<file path="src/rtl/instr_stream_encoder.sv">
// Loads encoded RV32I instructions into instruction memory one field set at a time,
// holding the core in reset until the program is complete.
module instr_stream_encoder #(
    parameter int          DEPTH     = 64,
    parameter logic [31:0] BASE_ADDR = 32'h0,
    localparam int         CW        = $clog2(DEPTH + 1)
) (
    input  logic          clk,
    input  logic          reset,
    input  logic          in_valid,
    output logic          in_ready,
    input  logic [2:0]    in_class,
    input  logic [2:0]    in_funct3,
    input  logic          in_funct7b5,
    input  logic [4:0]    in_rd,
    input  logic [4:0]    in_rs1,
    input  logic [4:0]    in_rs2,
    input  logic [31:0]   in_imm,
    input  logic          in_last,
    output logic          imem_we,
    output logic [31:0]   imem_addr,
    output logic [31:0]   imem_wdata,
    output logic          cpu_reset,
    output logic          done,
    output logic          err,
    output logic [CW-1:0] count
);

    typedef enum logic [1:0] {LOAD, WRITE, DONE} state_t;

    state_t             state;
    logic               last_q;
    logic               illegal;
    logic [31:0]        enc;
    logic signed [31:0] simm;
    logic               imm12_bad;
    logic               imm13_bad;
    logic               imm21_bad;

    assign simm      = in_imm;
    assign imm12_bad = (simm < -2048) || (simm > 2047);
    assign imm13_bad = (simm < -4096) || (simm > 4094) || in_imm[0];
    assign imm21_bad = (simm < -1048576) || (simm > 1048574) || in_imm[0];

    // NOTE: every variable gets a default before the case so no latch is inferred.
    always_comb begin
        enc     = '0;
        illegal = 1'b0;
        case (in_class)
            3'd0: enc = {1'b0, in_funct7b5, 5'b0, in_rs2, in_rs1, in_funct3, in_rd, 7'b0110011};
            3'd1: begin
                illegal = imm12_bad;
                enc     = {in_imm[11:0], in_rs1, in_funct3, in_rd, 7'b0010011};
            end
            3'd2: begin
                illegal = imm12_bad;
                enc     = {in_imm[11:0], in_rs1, 3'b010, in_rd, 7'b0000011};
            end
            3'd3: begin
                illegal = imm12_bad;
                enc     = {in_imm[11:5], in_rs2, in_rs1, 3'b010, in_imm[4:0], 7'b0100011};
            end
            3'd4: begin
                illegal = imm13_bad;
                enc     = {in_imm[12], in_imm[10:5], in_rs2, in_rs1, 3'b000,
                           in_imm[4:1], in_imm[11], 7'b1100011};
            end
            3'd5: begin
                illegal = imm21_bad;
                enc     = {in_imm[20], in_imm[10:1], in_imm[11], in_imm[19:12], in_rd, 7'b1101111};
            end
            default: illegal = 1'b1;
        endcase
    end

    // NOTE: state and outputs use non-blocking assignments so every register samples
    // pre-edge values, independent of statement order.
    always_ff @(posedge clk) begin
        if (reset) begin
            state      <= LOAD;
            last_q     <= 1'b0;
            count      <= '0;
            in_ready   <= 1'b1;
            imem_we    <= 1'b0;
            imem_addr  <= BASE_ADDR;
            imem_wdata <= '0;
            cpu_reset  <= 1'b1;
            done       <= 1'b0;
            err        <= 1'b0;
        end else begin
            case (state)
                LOAD: begin
                    if (in_valid && in_ready) begin
                        if (illegal) begin
                            err <= 1'b1;
                            if (in_last) begin
                                state     <= DONE;
                                in_ready  <= 1'b0;
                                cpu_reset <= 1'b0;
                                done      <= 1'b1;
                            end
                        end else begin
                            state      <= WRITE;
                            last_q     <= in_last;
                            in_ready   <= 1'b0;
                            imem_we    <= 1'b1;
                            imem_addr  <= BASE_ADDR + (32'(count) << 2);
                            imem_wdata <= enc;
                        end
                    end
                end
                WRITE: begin
                    imem_we <= 1'b0;
                    count   <= count + CW'(1);
                    if (last_q || count == CW'(DEPTH - 1)) begin
                        state     <= DONE;
                        cpu_reset <= 1'b0;
                        done      <= 1'b1;
                        // Memory filled before the program said it was finished.
                        if (!last_q) err <= 1'b1;
                    end else begin
                        state    <= LOAD;
                        in_ready <= 1'b1;
                    end
                end
                DONE:    ;
                default: state <= LOAD;
            endcase
        end
    end

endmodule
</file>
<file path="config.mk">
export PLATFORM = ihp-sg13g2
export DESIGN_NAME = instr_stream_encoder
export DESIGN_NICKNAME = d
export VERILOG_FILES = /design/src/rtl/instr_stream_encoder.sv
export SDC_FILE = /design/constraint.sdc
export NUM_CORES = 1
export LEC_CHECK = 0
export CAP_MARGIN = 20
export CELL_PAD_IN_SITES_DETAIL_PLACEMENT = 0
export CELL_PAD_IN_SITES_GLOBAL_PLACEMENT = 2
export CORE_MARGIN = 24
export CORE_UTILIZATION = 42
export DETAILED_ROUTE_END_ITERATION = 8
export DONT_BUFFER_PORTS = 1
export PLACE_DENSITY_LB_ADDON = 0.1
export SETUP_SLACK_MARGIN = 0.2
export SYNTH_ARGS = -nofsm -noshare
export SYNTH_HDL_FRONTEND = slang
export SYNTH_SLANG_ARGS = --single-unit
</file>
<file path="constraint.sdc">
create_clock -name clk -period 3.3 [get_ports clk]
set_input_delay 0.495 -clock clk [delete_from_list [all_inputs] [get_ports clk]]
set_output_delay 0.495 -clock clk [all_outputs]
set_load 0.02 [all_outputs]
</file>
# --- Word-level counts from Yosys, hierarchy flattened ---
# Cells that the tools add are included.
totals:
  reg_bits: 54
  latchBits: 0
  mem_bits_rw: 0
  mem_bits_ro: 0
  inputBits: 58
  out_inout_bits: 76
  wordCells: 81
  n_memories: 0
op_classes:
  addsub: 1
  n_mul: 0
  div: 0
  order_cmp: 6
  n_eq_ne: 16
  shifts: 0
  n_mux: 29
  n_bitwise: 2
  n_reduce_logical: 17
ops:
  columns: ["op", "n"]
  rows:
  - ["$pmux 32 s6", 1]
  - ["$gt 32x12->1 const B", 1]
  - ["$gt 32x13->1 const B", 1]
  - ["$gt 32x21->1 const B", 1]
  - ["$lt 32x12->1 const B", 1]
  - ["$lt 32x13->1 const B", 1]
  - ["$lt 32x21->1 const B", 1]
  - ["$mux 1", 17]
  - ["$ne 2x2->1 const B", 7]
  - ["$pmux 1 s2", 5]
  - ["$reduce_and 5->1", 2]
  - ["$reduce_and 3->1", 3]
  - ["$mux 2", 4]
  - ["$add 7x1->7 const B", 1]
  - ["$eq 7x6->1 const B", 1]
  - ["$eq 3x2->1 const B", 2]
  - ["$eq 3x3->1 const B", 2]
  - ["$logic_or 1x1->1", 6]
  - ["$pmux 2 s3", 1]
  - ["$pmux 1 s4", 1]
  - ["$reduce_and 4->1", 1]
  - ["$eq 3x1->1 const B", 1]
  - ["$logic_not 3->1", 1]
  - ["$ne 3x3->1 const B", 1]
  - ["7 further kinds", 8]

# --- Logic depth before layout (Yosys ltp) ---
# Gate-level depths: netlist of the first run.
depth:
  depth_word: 7
  mapped_depth: 9
  ltp_nobuf: 6

# --- Worst setup path before layout of the first run ---
# Ideal clock, no wire load.
synth_timing:
  path_type: "input to register"
  start: "in in_class[2]"
  end: "reg imem_addr[2]"
  setup_ns: 0.118
  arrival_time_ns: 1.515
  t_required_ns: 3.182
  setup_slack_ns: 1.667
  cell_stages: 9
  n_path_buf: 3
  path_cell_list: "buf_2 -> inv_1 -> nor4_1 -> nor4_1 -> o21ai_1 -> nand3_1 -> buf_4 -> buf_8 -> mux2_1"
synth_via:
  elab_chain_len: 5
  word_cells_on_any_way: 10
  classes_between: "5 x eq/ne; 1 x mux; 1 x bitwise; 3 x reduce/logical"
synth_rtl:
  columns: ["element", "line_no", "text"]
  rows:
  - ["start, declared", "12", "input logic [2:0] in_class,"]
  - ["$eq 3x2->1 or $eq 3x1->1 (tied branches)", "49", "case (in_class)"]
  - ["$reduce_or 3->1 (no line)", null, null]
  - ["$pmux 1 s4 *", "49", null]
  - ["$not 1->1 (no line) *", null, null]
  - ["$reduce_and 3->1 (no line) *", null, null]
  - ["end signal, assigned", "107", "imem_addr <= BASE_ADDR + (32'(count) << 2);"]
  - ["end, declared", "21", "output logic [31:0] imem_addr,"]
# Every way passes the cells marked *; elsewhere a longest branch is shown, timed or not.
# A chain may end at the register's enable or synchronous reset.

# --- Final worst setup path of the first run ---
layout_timing:
  start: "in in_imm[25]"
  end: "reg imem_wdata[6]"
layout_via:
  elab_chain_len: 6
  word_cells_on_any_way: 14
  classes_between: "6 x order compare; 1 x mux; 1 x bitwise; 6 x reduce/logical"
layout_rtl:
  columns: ["element", "line_no", "text"]
  rows:
  - ["start, declared", "18", "input logic [31:0] in_imm,"]
  - ["$lt 32x13->1, or another cell as far along", "42", "assign imm13_bad = (simm < -4096) || (simm > 4094) || in_imm[0];"]
  - ["$logic_or 1x1->1 (on tied branches) (2 in a row)", "42, 43", null]
  - ["$pmux 1 s4 *", "49", null]
  - ["$not 1->1 (no line) *", null, null]
  - ["$reduce_and 3->1 (no line) *", null, null]
  - ["end signal, assigned", "108", "imem_wdata <= enc;"]
  - ["end, declared", "22", "output logic [31:0] imem_wdata,"]
# Marked as above.

==> results of run 1 <==
through the flow:
stage                     worst slack (ns)  std cells  util [%]  power (mW)
after floorplan                       1.67        459         -       0.993
after global placement               0.970        420      44.4       0.989
after detailed placement             0.884        420      44.4       0.989
after CTS                             1.14        433      45.5        1.23
after global routing                 0.943        433      45.5        1.27
final                                 1.15        433      45.5        1.22
layout make-up:
type / count / area share (%)
inverters: 8 / 0.683
repair buffers: 11 / 1.25
multi-input cells: 272 / 47.0
flip-flops and latches: 52 / 39.9
tie cells: 77 / 8.76
clock buffers: 9 / 2.05
clock inverters: 4 / 0.341
registers in the layout, indices dropped and copies added (netlist names):
| name | flops |
|---|---|
| cpu_reset | 1 |
| in_ready | 1 |
| imem_we | 1 |
| imem_addr | 7 |
| last_q | 1 |
| state | 2 |
| imem_wdata | 30 |
| count | 7 |
| err | 1 |
| done | 1 |
path summary, 6_finish.rpt:
check | startpoint | to | slack, ns
max | in_imm[25] | imem_wdata[6] | 1.15
min | reset | count[3] | 0.33
max reg2reg | in_ready | imem_wdata[6] | 1.74
min reg2reg | cpu_reset | cpu_reset | 0.37
per-layer routing:
layer	vias to the layer above	wire length (um)	global-route usage, %
Metal1	1365	-	-
Metal2	1194	7420	16.3
Metal4	0	124	0
Metal3	33	6350	10.6
Metal5	-	0	0
power by group:
| part | internal, mW | switching [mW] |
|---|---|---|
| Clock | 0.104 | 0.138 |
| Combinational | 0.0435 | 0.0570 |
| Sequential | 0.864 | 0.0144 |
cell families (layout without fill, tap and decap cells):
logic type / Yosys count / after routing
AND/OR/NAND/NOR: 158 / 158
AO/OA/AOI/OAI: 59 / 59
buffers and inverters: 58 / 32
flip-flops: 52 / 52
multiplexers: 47 / 47
XOR/XNOR: 8 / 8
other: 2 / 77
worst reg2reg max path, stage by stage, from the launching register on:
cell and delay (ns):
sg13g2_dfrbpq_1 0.26, sg13g2_and2_1 0.13, sg13g2_and2_1 0.12, sg13g2_nand3_1 0.28, sg13g2_buf_1 0.25, sg13g2_buf_1 0.22, sg13g2_mux2_1 0.18
cell usage in the layout, fill, tap and decap left out, types with 14 or more instances in the layout:
cell             count
sg13g2_and2_1       19
sg13g2_nor2b_1      50
sg13g2_nor2_1       35
sg13g2_a21oi_1      15
sg13g2_o21ai_1      14
sg13g2_a22oi_1      25
sg13g2_mux2_1       47
sg13g2_dfrbpq_1     52
sg13g2_tiehi        52
sg13g2_tielo        25
==> summary.txt, run 1 <==
=====================================================================================
Setup crit end kind                                                         flip-flop
Number of buffer and inverter stages on the critical path                           2
Half-perimeter wire length after placement                                   11200 um
Delay of the slowest cell on the worst path                                   0.39 ns
Ys Warns                                                                            1
Ratio of cells with drive above 1 in the final layout                           2.08%
Peak supply drop                                                              1.34 mV
Number of standard-cell rows in the floorplan                                      31
Synthesized cell area                                                      6050 sq um
Flip-flop and latch count after synthesis                                          52
Number of different library cells in the post-synthesis netlist                    30
Max Clk Rate                                                                  465 MHz
Result of the run                                                        complete, no violations
Die area                                                                  28200 sq um
Post-layout min period                                                        2.15 ns
CTS Hold Buffers Added                                                              0
Overflow after GRT                                                                  0
Number of max-fanout violations in the final report                                 0
Unrepaired setup endpoints after global routing                                    no
Worst rel slew slack                                                            85.5%
Critical path arrival                                                         2.27 ns
Most instantiated flip-flop cell in the synthesis netlist                sg13g2_dfrbpq_1
Power density cells                                                       191 nW/um^2
Core area                                                                 14000 sq um
Hold Vio Cnt, Final                                                                 0
Number of antenna violations at the first check in global routing                   0
Pin count of the biggest net entering global routing                               78
Iteration-0 DRC count of the detailed router                                      156
Area fraction of the dominant cell type after synthesis                         42.1%
CTS clk-pin slew, worst paths                                                 0.05 ns
Worst min path class                                                           in2reg
CP cell instances                                                        nand4_1 -> nor3_1 -> a22oi_1 -> o21ai_1 -> nand3_1 -> buf_1 -> buf_1 -> mux2_1
Diodes inserted                                                                     0
Vias in the first global route                                                   2670
N_taps                                                                              0
Crit path required time                                                       3.42 ns
Effective utilization at floorplan                                              43.2%
Category of the critical setup timing path                                     in2reg
Most common cell type on the critical path                               sg13g2_buf_1
Hold Path Cell Cnt                                                                  1
CP max-delay cell                                                        sg13g2_nand3_1
Largest area contributor in the synthesized netlist                      sg13g2_dfrbpq_1
Post-cts resize count                                                               0
Fraction of the yosys area taken by sequential cells                            42.1%
Post-detailed-placement cell area                                          6230 sq um
Remaining antenna violation count after routing                                     0
Layout net count                                                                  489
Most common cell in the synthesized netlist                              sg13g2_dfrbpq_1
Area of combinational cells with multiple inputs                           3000 sq um
Cell count after synthesis                                                        384
CP top delay family                                                      simple AND/OR/NAND/NOR gates
Total count of max-transition violations in the final report                        0
Static Leakage                                                                 487 nW
Part of the cycle the worst path needs                                          65.1%
First-pass GRT wire length                                                   20400 um
Number of optimization iterations in the first detailed-route pass                  4
Clock tree from TritonCTS                                                       built
Total area of sequential cells                                             2550 sq um
Count of fill cells added during filler insertion                                 885
# setup viols final                                                                 0
Maximum fanout count along the critical path                                        8
Final worst hold slack                                                       0.327 ns
Post-DR wirelength/cell                                                       32.1 um
Sort of element at the start of the critical path                          input port
Buffer type at the clock tree root                                       sg13g2_buf_4
Max cap viols                                                                       0
Count of input and output buffers                                                   0
Sum Neg Setup Slack                                                              0 ns
Post-synthesis xor/xnor area fraction                                           1.92%
Worst-skew pair later-pin latency                                             0.24 ns
Dominant cells by area after synthesis                                   sg13g2_dfrbpq_1 (42%), sg13g2_mux2_1 (14%), sg13g2_nor2b_1 (7.5%), sg13g2_buf_1 (5.2%), sg13g2_a22oi_1 (4.5%)
DRC violations left                                                                 0
Number of vias per cell after detailed routing                                   5.99
I/O pin count                                                                     134
Depth of the most critical reg-to-reg path                                          6
Most frequent cells after synthesis                                      sg13g2_dfrbpq_1 (52), sg13g2_nor2b_1 (50), sg13g2_mux2_1 (47), sg13g2_buf_1 (43), sg13g2_nor2_1 (35)
H-Tree Level Count                                                                  3
Max Root-Sink Buffers                                                               2
Clock skew                                                                 0.00477 ns
Overall die height                                                             168 um
Final cell area excluding filler cells                                     6380 sq um
Placer congestion estimate                                                      0.567
Post-CTS setup buffer count                                                         0
Avg Synthesized Cell Area                                                  15.7 sq um
Tot GR Track Use                                                                6.58%
Share of the synthesized area in compound gates (AO/OA/AOI/OAI)                 9.98%
Area growth from synthesis to layout                                            5.49%
Dominant combinational cell family by area after synthesis               simple AND/OR/NAND/NOR gates
Proportion of synthesized area in mux cells                                     14.1%
Clock tree sinks                                                                   52
Overall die width                                                              168 um
Number of gates on the worst path with buffers counted                              8
Final wirelength                                                             13900 um
Vias                                                                             2592
Post-synthesis share of cell area spent on and, or, nand and nor gates          23.5%
Clock buffer count from CTS                                                         9
Tightest Pin Transition                                                      0.363 ns
=====================================================================================
No activity file was read; power rests on OpenSTA's default activity.
==> inputs of run 2 (changes only) <==
--- a/config.mk
+++ b/config.mk
@@ -9,7 +9,7 @@
 export CELL_PAD_IN_SITES_DETAIL_PLACEMENT = 0
 export CELL_PAD_IN_SITES_GLOBAL_PLACEMENT = 2
 export CORE_MARGIN = 24
-export CORE_UTILIZATION = 42
+export CORE_UTILIZATION = 39
 export DETAILED_ROUTE_END_ITERATION = 8
 export DONT_BUFFER_PORTS = 1
 export PLACE_DENSITY_LB_ADDON = 0.1
==> constraint.sdc (replaced) <==
create_clock -name clk -period 2.06 [get_ports clk]
set_input_delay 0.309 -clock clk [delete_from_list [all_inputs] [get_ports clk]]
set_output_delay 0.309 -clock clk [all_outputs]
set_load 0.02 [all_outputs]
==> run 2 against run 1 <==
  * Wire length grew 5.8%
  * Clock skew grew 0.0022 ns
  * Largest cell class unchanged
  * Highest routed layer unchanged
  * Combinational power grew 61%
  * Power grew 61%
  * Critical path type unchanged
  * Cell count grew 0.23%
  * Sequential cell count is the same
  * Utilization shrank 3.0 points
==> summary.txt, run 2 (synthesized netlist as in run 1, its figures left out) <==
==================================================================================
Category of the critical setup timing path                                  in2reg
Sort of element at the start of the critical path                       input port
Power density cells                                                    308 nW/um^2   +61%
Maximum fanout count along the critical path                                     8   unchanged
Clock tree sinks                                                                52   unchanged
Post-DR wirelength/cell                                                    33.9 um   +5.6%
Number of antenna violations at the first check in global routing                0   unchanged
Commonest cells after routing, fill and taps aside                    sg13g2_dfrbpq_1 (52), sg13g2_tiehi (52), sg13g2_nor2b_1 (50)
First-pass GRT wire length                                                21100 um   +3.6%
Diodes inserted                                                                  0   unchanged
Number of optimization iterations in the first detailed-route pass               4   unchanged
# setup viols final                                                              0   unchanged
Overflow after GRT                                                               0   unchanged
Number of cells in the finished layout apart from fillers                      434   +0.23%
Clock buffer count from CTS                                                      9   unchanged
Pin count of the biggest net entering global routing                            78   unchanged
I/O pin count                                                                  134   unchanged
Area growth from synthesis to layout                                         5.70%
Slack of the worst reg-to-reg path                                         0.60 ns   -1.14 ns
Final cell utilization of the core                                           42.5%   -3.0 points
Final cell area excluding filler cells                                  6390 sq um   +0.20%
Flip-flop count of the largest register, all copies and words added             30   unchanged
Post-CTS setup buffer count                                                      0   unchanged
Most flops, register                                                    imem_wdata
Tightest Pin Transition                                                   0.308 ns   -0.0552 ns
Ratio of cells with drive above 1 in the final layout                        2.76%   +0.69 points
Worst rel slew slack                                                         87.7%   +2.2 points
N_taps                                                                           0   unchanged
Setup crit end kind                                                      flip-flop
Hold Vio Cnt, Final                                                              0   unchanged
Tot GR Track Use                                                             6.58%   about the same
Max Root-Sink Buffers                                                            2   unchanged
Peak supply drop                                                           2.63 mV   +96%
Number of max-fanout violations in the final report                              0   unchanged
Critical path arrival                                                      1.60 ns   -0.67 ns
Result of the run                                                     complete, no violations
Post-layout min period                                                     1.48 ns
CTS Hold Buffers Added                                                           0   unchanged
Unrepaired setup endpoints after global routing                                 no
Post-cts resize count                                                            0   unchanged
Crit path required time                                                    2.19 ns   -1.23 ns
DRC violations left                                                              0   unchanged
Worst min path class                                                        in2reg
Effective utilization at floorplan                                           40.2%   -3.0 points
H-Tree Level Count                                                               3   unchanged
Die area                                                               29800 sq um   +5.5%
Remaining antenna violation count after routing                                  0   unchanged
Half-perimeter wire length after placement                                11800 um   +5.2%
Max cap viols                                                                    0   unchanged
Part of the cycle the worst path needs                                       71.6%
Vias in the first global route                                                2665   -0.19%
Post-detailed-placement cell area                                       6240 sq um   +0.20%
Clock skew                                                              0.00701 ns   +0.00224 ns
Worst-skew pair later-pin latency                                          0.24 ns   about the same
Placer congestion estimate                                                   0.516   -9.0%
Sum Neg Setup Slack                                                           0 ns   unchanged
Total power of the final layout                                            1.97 mW   +61%
Setup slack after placement                                               0.345 ns   -0.539 ns
Max Clk Rate                                                               678 MHz
Layout net count                                                               490   +0.20%
Final wirelength                                                          14700 um   +5.8%
Total count of max-transition violations in the final report                     0   unchanged
Buffer type at the clock tree root                                    sg13g2_buf_4
Count of input and output buffers                                                0   unchanged
Iteration-0 DRC count of the detailed router                                   184   +18%
Clock tree from TritonCTS                                                    built
Overall die width                                                           173 um   +2.7%
Number of vias per cell after detailed routing                                5.99   about the same
Vias                                                                          2598   +0.23%
Largest registers ranked by flip-flop count                           imem_wdata: 30 flops, count: 7 flops, imem_addr: 7 flops
Final worst hold slack                                                    0.145 ns   -0.182 ns
Count of placed standard cells including taps                                  421   +0.24%
Number of standard-cell rows in the floorplan                                   32   +3.2%
CTS clk-pin slew, worst paths                                              0.05 ns   about the same
Overall die height                                                          173 um   +2.7%
Core area                                                              15000 sq um   +7.4%
Static Leakage                                                              550 nW   +13%
Setup ws final                                                            0.585 ns   -0.566 ns
==================================================================================
-- run 2: cell count changes in the layout (fill, tap and decap cells not counted), sizes merged --
| cell | previous run | this run |
|---|---|---|
| buf | 20 | 21 |
-- run 2: path summary, 6_finish.rpt --
| path | end | from | depth (start not counted) |
|---|---|---|---|
| worst min register to register | err | last_q | 2 |
| worst max register to register | state[1] | count[0] | 5 |
| worst min-delay path | err | reset | 1 |
| worst max-delay path | imem_addr[5] | in_imm[19] | 8 |
-- run 2: worst max-delay path, stage by stage --
cell and delay (ns):
sg13g2_nor4_1 0.28, sg13g2_and2_1 0.16, sg13g2_nand4_1 0.09, sg13g2_o21ai_1 0.08
sg13g2_nand3_1 0.17, sg13g2_buf_2 0.18, sg13g2_buf_2 0.17, sg13g2_mux2_1 0.15
-- run 2: layout make-up --
cell class                 instances  area, sq um
inverter                           8         43.5
sequential                        52         2550
clock inverter                     4         21.8
tie                               77          559
fill                             983         8650
multi-input combinational        272         3000
clock buffer                       9          131
timing repair buffer              12         92.5
-- run 2: layer usage --
metal / wire length [um] / vias up / share of wire [%] / track usage, %
Metal1: - / 1362 / - / -
Metal2: 8460 / 1199 / 58 / 18.0
Metal3: 6070 / 37 / 41 / 9.27
Metal4: 182 / 0 / 1.2 / 0
Metal5: 0 / - / 0 / 0
-- run 2: power by group --
group          switching (mW)  internal [mW]
Clock                   0.233          0.167
Combinational          0.0926         0.0707
Sequential             0.0241           1.38
Total                   0.350           1.62
==> inputs of run 3 (changes only) <==
--- a/config.mk
+++ b/config.mk
@@ -9,7 +9,7 @@
 export CELL_PAD_IN_SITES_DETAIL_PLACEMENT = 0
 export CELL_PAD_IN_SITES_GLOBAL_PLACEMENT = 2
 export CORE_MARGIN = 24
-export CORE_UTILIZATION = 39
+export CORE_UTILIZATION = 35
 export DETAILED_ROUTE_END_ITERATION = 8
 export DONT_BUFFER_PORTS = 1
 export PLACE_DENSITY_LB_ADDON = 0.1
==> constraint.sdc (replaced) <==
create_clock -name clk -period 1.2 [get_ports clk]
set_input_delay 0.18 -clock clk [delete_from_list [all_inputs] [get_ports clk]]
set_output_delay 0.18 -clock clk [all_outputs]
set_load 0.02 [all_outputs]
==> run 3 against run 2 <==
  * Combinational power increased by 99%
  * Clock power increased by 71%
  * Critical path depth unchanged
  * Die area increased by 8.2%
  * Sequential power increased by 71%
  * Register-to-register slack got worse by 0.49 ns
  * Largest power group unchanged
  * Sequential cell count unchanged
==> summary.txt, run 3 (synthesized netlist as in run 1, its figures left out) <==
==================================================================================
Result of the run                                                     complete, no violations
Worst rel slew slack                                                         90.6%   +2.8 points
Sum Neg Setup Slack                                                           0 ns   unchanged
Clock tree from TritonCTS                                                    built
Int Power                                                                  2.81 mW   +74%
Setup crit end kind                                                      flip-flop
Total net switching power                                                 0.605 mW   +73%
Iteration-0 DRC count of the detailed router                                   143   -22%
Depth of the most critical reg-to-reg path                                       6   +1
Overall die height                                                          179 um   +4.0%
Number of optimization iterations in the first detailed-route pass               4   unchanged
Part of the cycle the worst path needs                                       96.0%
Flip-flop count of the largest register, all copies and words added             30   unchanged
CTS Hold Buffers Added                                                           0   unchanged
Overall die width                                                           179 um   +4.0%
Pin count of the biggest net entering global routing                            78   unchanged
Worst Hold Launch                                                            reset
Number of antenna violations at the first check in global routing                0   unchanged
Number of standard-cell rows in the floorplan                                   34   +6.3%
Crit path required time                                                    1.31 ns   -0.88 ns
Clock buffer count from CTS                                                      9   unchanged
Count of input and output buffers                                                0   unchanged
DRC violations left                                                              0   unchanged
Post-layout min period                                                     1.15 ns
Diodes inserted                                                                  0   unchanged
Largest registers ranked by flip-flop count                           imem_wdata: 30 flops, count: 7 flops, imem_addr: 7 flops
Peak supply drop                                                           2.54 mV   -3.4%
Tightest Pin Transition                                                   0.237 ns   -0.0715 ns
N_taps                                                                           0   unchanged
Commonest cells after routing, fill and taps aside                    sg13g2_tiehi (52), sg13g2_dfrbpq_1 (50), sg13g2_nor2b_1 (49)
Max Clk Rate                                                               868 MHz
Sort of element at the start of the critical path                       input port
Most flops, register                                                    imem_wdata
Overflow after GRT                                                               0   unchanged
Most common cell after layout, fill and taps aside                    sg13g2_tiehi
Maximum fanout count along the critical path                                     7   -1
Static Leakage                                                              638 nW   +16%
Power density cells                                                    499 nW/um^2   +62%
Setup slack after placement                                              -0.225 ns   -0.570 ns
Half-perimeter wire length after placement                                11900 um   +1.5%
Hold Path Cell Cnt                                                               1   unchanged
Effective utilization at floorplan                                           35.9%   -4.3 points
Terminating pin of the worst hold path                                        done
Switching power share of the total                                           17.7%   -0.055 points
Clock network power share                                                    20.0%   -0.3 points
Unrepaired setup endpoints after global routing                                yes
Setup ws final                                                           0.0480 ns   -0.537 ns
Combinational Power Share                                                     9.5%   +1.2 points
Die area                                                               32200 sq um   +8.2%
Number of max-fanout violations in the final report                              0   unchanged
Critical path arrival                                                      1.27 ns   -0.33 ns
Hold Vio Cnt, Final                                                              0   unchanged
Buffer type at the clock tree root                                    sg13g2_buf_4
Vias                                                                          2656   +2.2%
First-pass GRT wire length                                                21300 um   +0.85%
Vias in the first global route                                                2830   +6.2%
Placer congestion estimate                                                   0.544   +5.4%
Area growth from synthesis to layout                                         13.3%
Number of vias per cell after detailed routing                                5.64   -5.8%
Final wirelength                                                          14900 um   +1.6%
H-Tree Level Count                                                               3   unchanged
Sequential group share of total power                                        70.5%   -0.9 points
Category of the critical setup timing path                                  in2reg
Remaining antenna violation count after routing                                  0   unchanged
Ratio of cells with drive above 1 in the final layout                        8.70%   +5.9 points
Tot GR Track Use                                                             6.13%   -0.45 points
Worst min path class                                                        in2reg
End of the worst register-to-register path                            imem_addr[5]
Worst-skew pair later-pin latency                                          0.24 ns   about the same
Layout net count                                                               527   +7.6%
Clock tree sinks                                                                52   unchanged
# setup viols final                                                              0   unchanged
Total count of max-transition violations in the final report                     0   unchanged
I/O pin count                                                                  134   unchanged
Max cap viols                                                                    0   unchanged
Post-DR wirelength/cell                                                    31.7 um   -6.4%
CTS clk-pin slew, worst paths                                              0.05 ns   about the same
Startpoint of the worst register-to-register path                         state[0]
Slack of the worst reg-to-reg path                                         0.11 ns   -0.49 ns
Core area                                                              16800 sq um   +12%
Clock skew                                                               0.0102 ns   +0.00323 ns
Max Root-Sink Buffers                                                            2   unchanged
==================================================================================
## run 3: changes by cell type in the layout (fill, tap and decap cells not counted), sizes merged
cell,before,now
buf,21,58
## run 3: worst max-delay path, stage by stage
cell and delay (ns):
sg13g2_nand4_1 0.17, sg13g2_nor4_1 0.18, sg13g2_nor4_1 0.07, sg13g2_o21ai_1 0.15
sg13g2_nand3_1 0.13, sg13g2_buf_4 0.13, sg13g2_buf_4 0.10, sg13g2_mux2_1 0.14
## run 3: power by group through the flow
stage	Sequential [mW]	Clock (mW)	Combinational [mW]
floorplan	2.44	0	0.294
global placement	2.45	0	0.294
detailed placement	2.45	0	0.294
CTS	2.41	0.716	0.310
global route	2.41	0.779	0.361
finish	2.41	0.684	0.325
## run 3: routing by layer
| metal | part of all wire, % | track usage, % | wire length (um) | up-vias |
|---|---|---|---|---|
| Metal3 | 46 | 10.2 | 6800 | 20 |
| Metal5 | 0 | 0 | 0 | - |
| Metal4 | 0.31 | 0 | 46 | 0 |
| Metal1 | - | - | - | 1444 |
| Metal2 | 54 | 14.8 | 8100 | 1192 |
## run 3: final cells by class
cell class,count,area [sq um]
timing repair buffer,49,492
clock inverter,4,21.8
inverter,8,45.4
sequential,52,2550
fill,1105,9990
multi-input combinational,272,3050
clock buffer,9,131
tie,77,559
## run 3: repair_timing
action,in CTS,in global routing
resized for setup,12,11
pin swaps,11,13
gates cloned,0,0
setup buffers,11,6
setup endpoints to repair,48,49
## run 3: stage by stage
step           cell area [sq um]  util (%)  hold WS (ns)  power (mW)  std cells
2_1_floorplan               6590         -         0.331        2.73        459
3_3_place_gp                6450      38.3         0.302        2.74        441
3_5_place_dp                6450      38.3         0.325        2.74        441
4_1_cts                     6750      40.1        0.0697        3.44        465
5_1_grt                     6850      40.7        0.0785        3.55        471
6_report                    6850      40.7        0.0182        3.42        471
## run 3: worst max-delay path by stage
stage,endpoint,start,slack [ns]
6_report,imem_addr[5],in_imm[29],0.05
4_1_cts,imem_wdata[10],in_imm[21],0.07
5_1_grt,imem_addr[4],in_imm[29],-0.03
3_5_place_dp,imem_wdata[15],in_imm[19],-0.23
3_3_place_gp,state[1],in_imm[19],-0.19
2_1_floorplan,imem_addr[2],in_class[2],-0.10
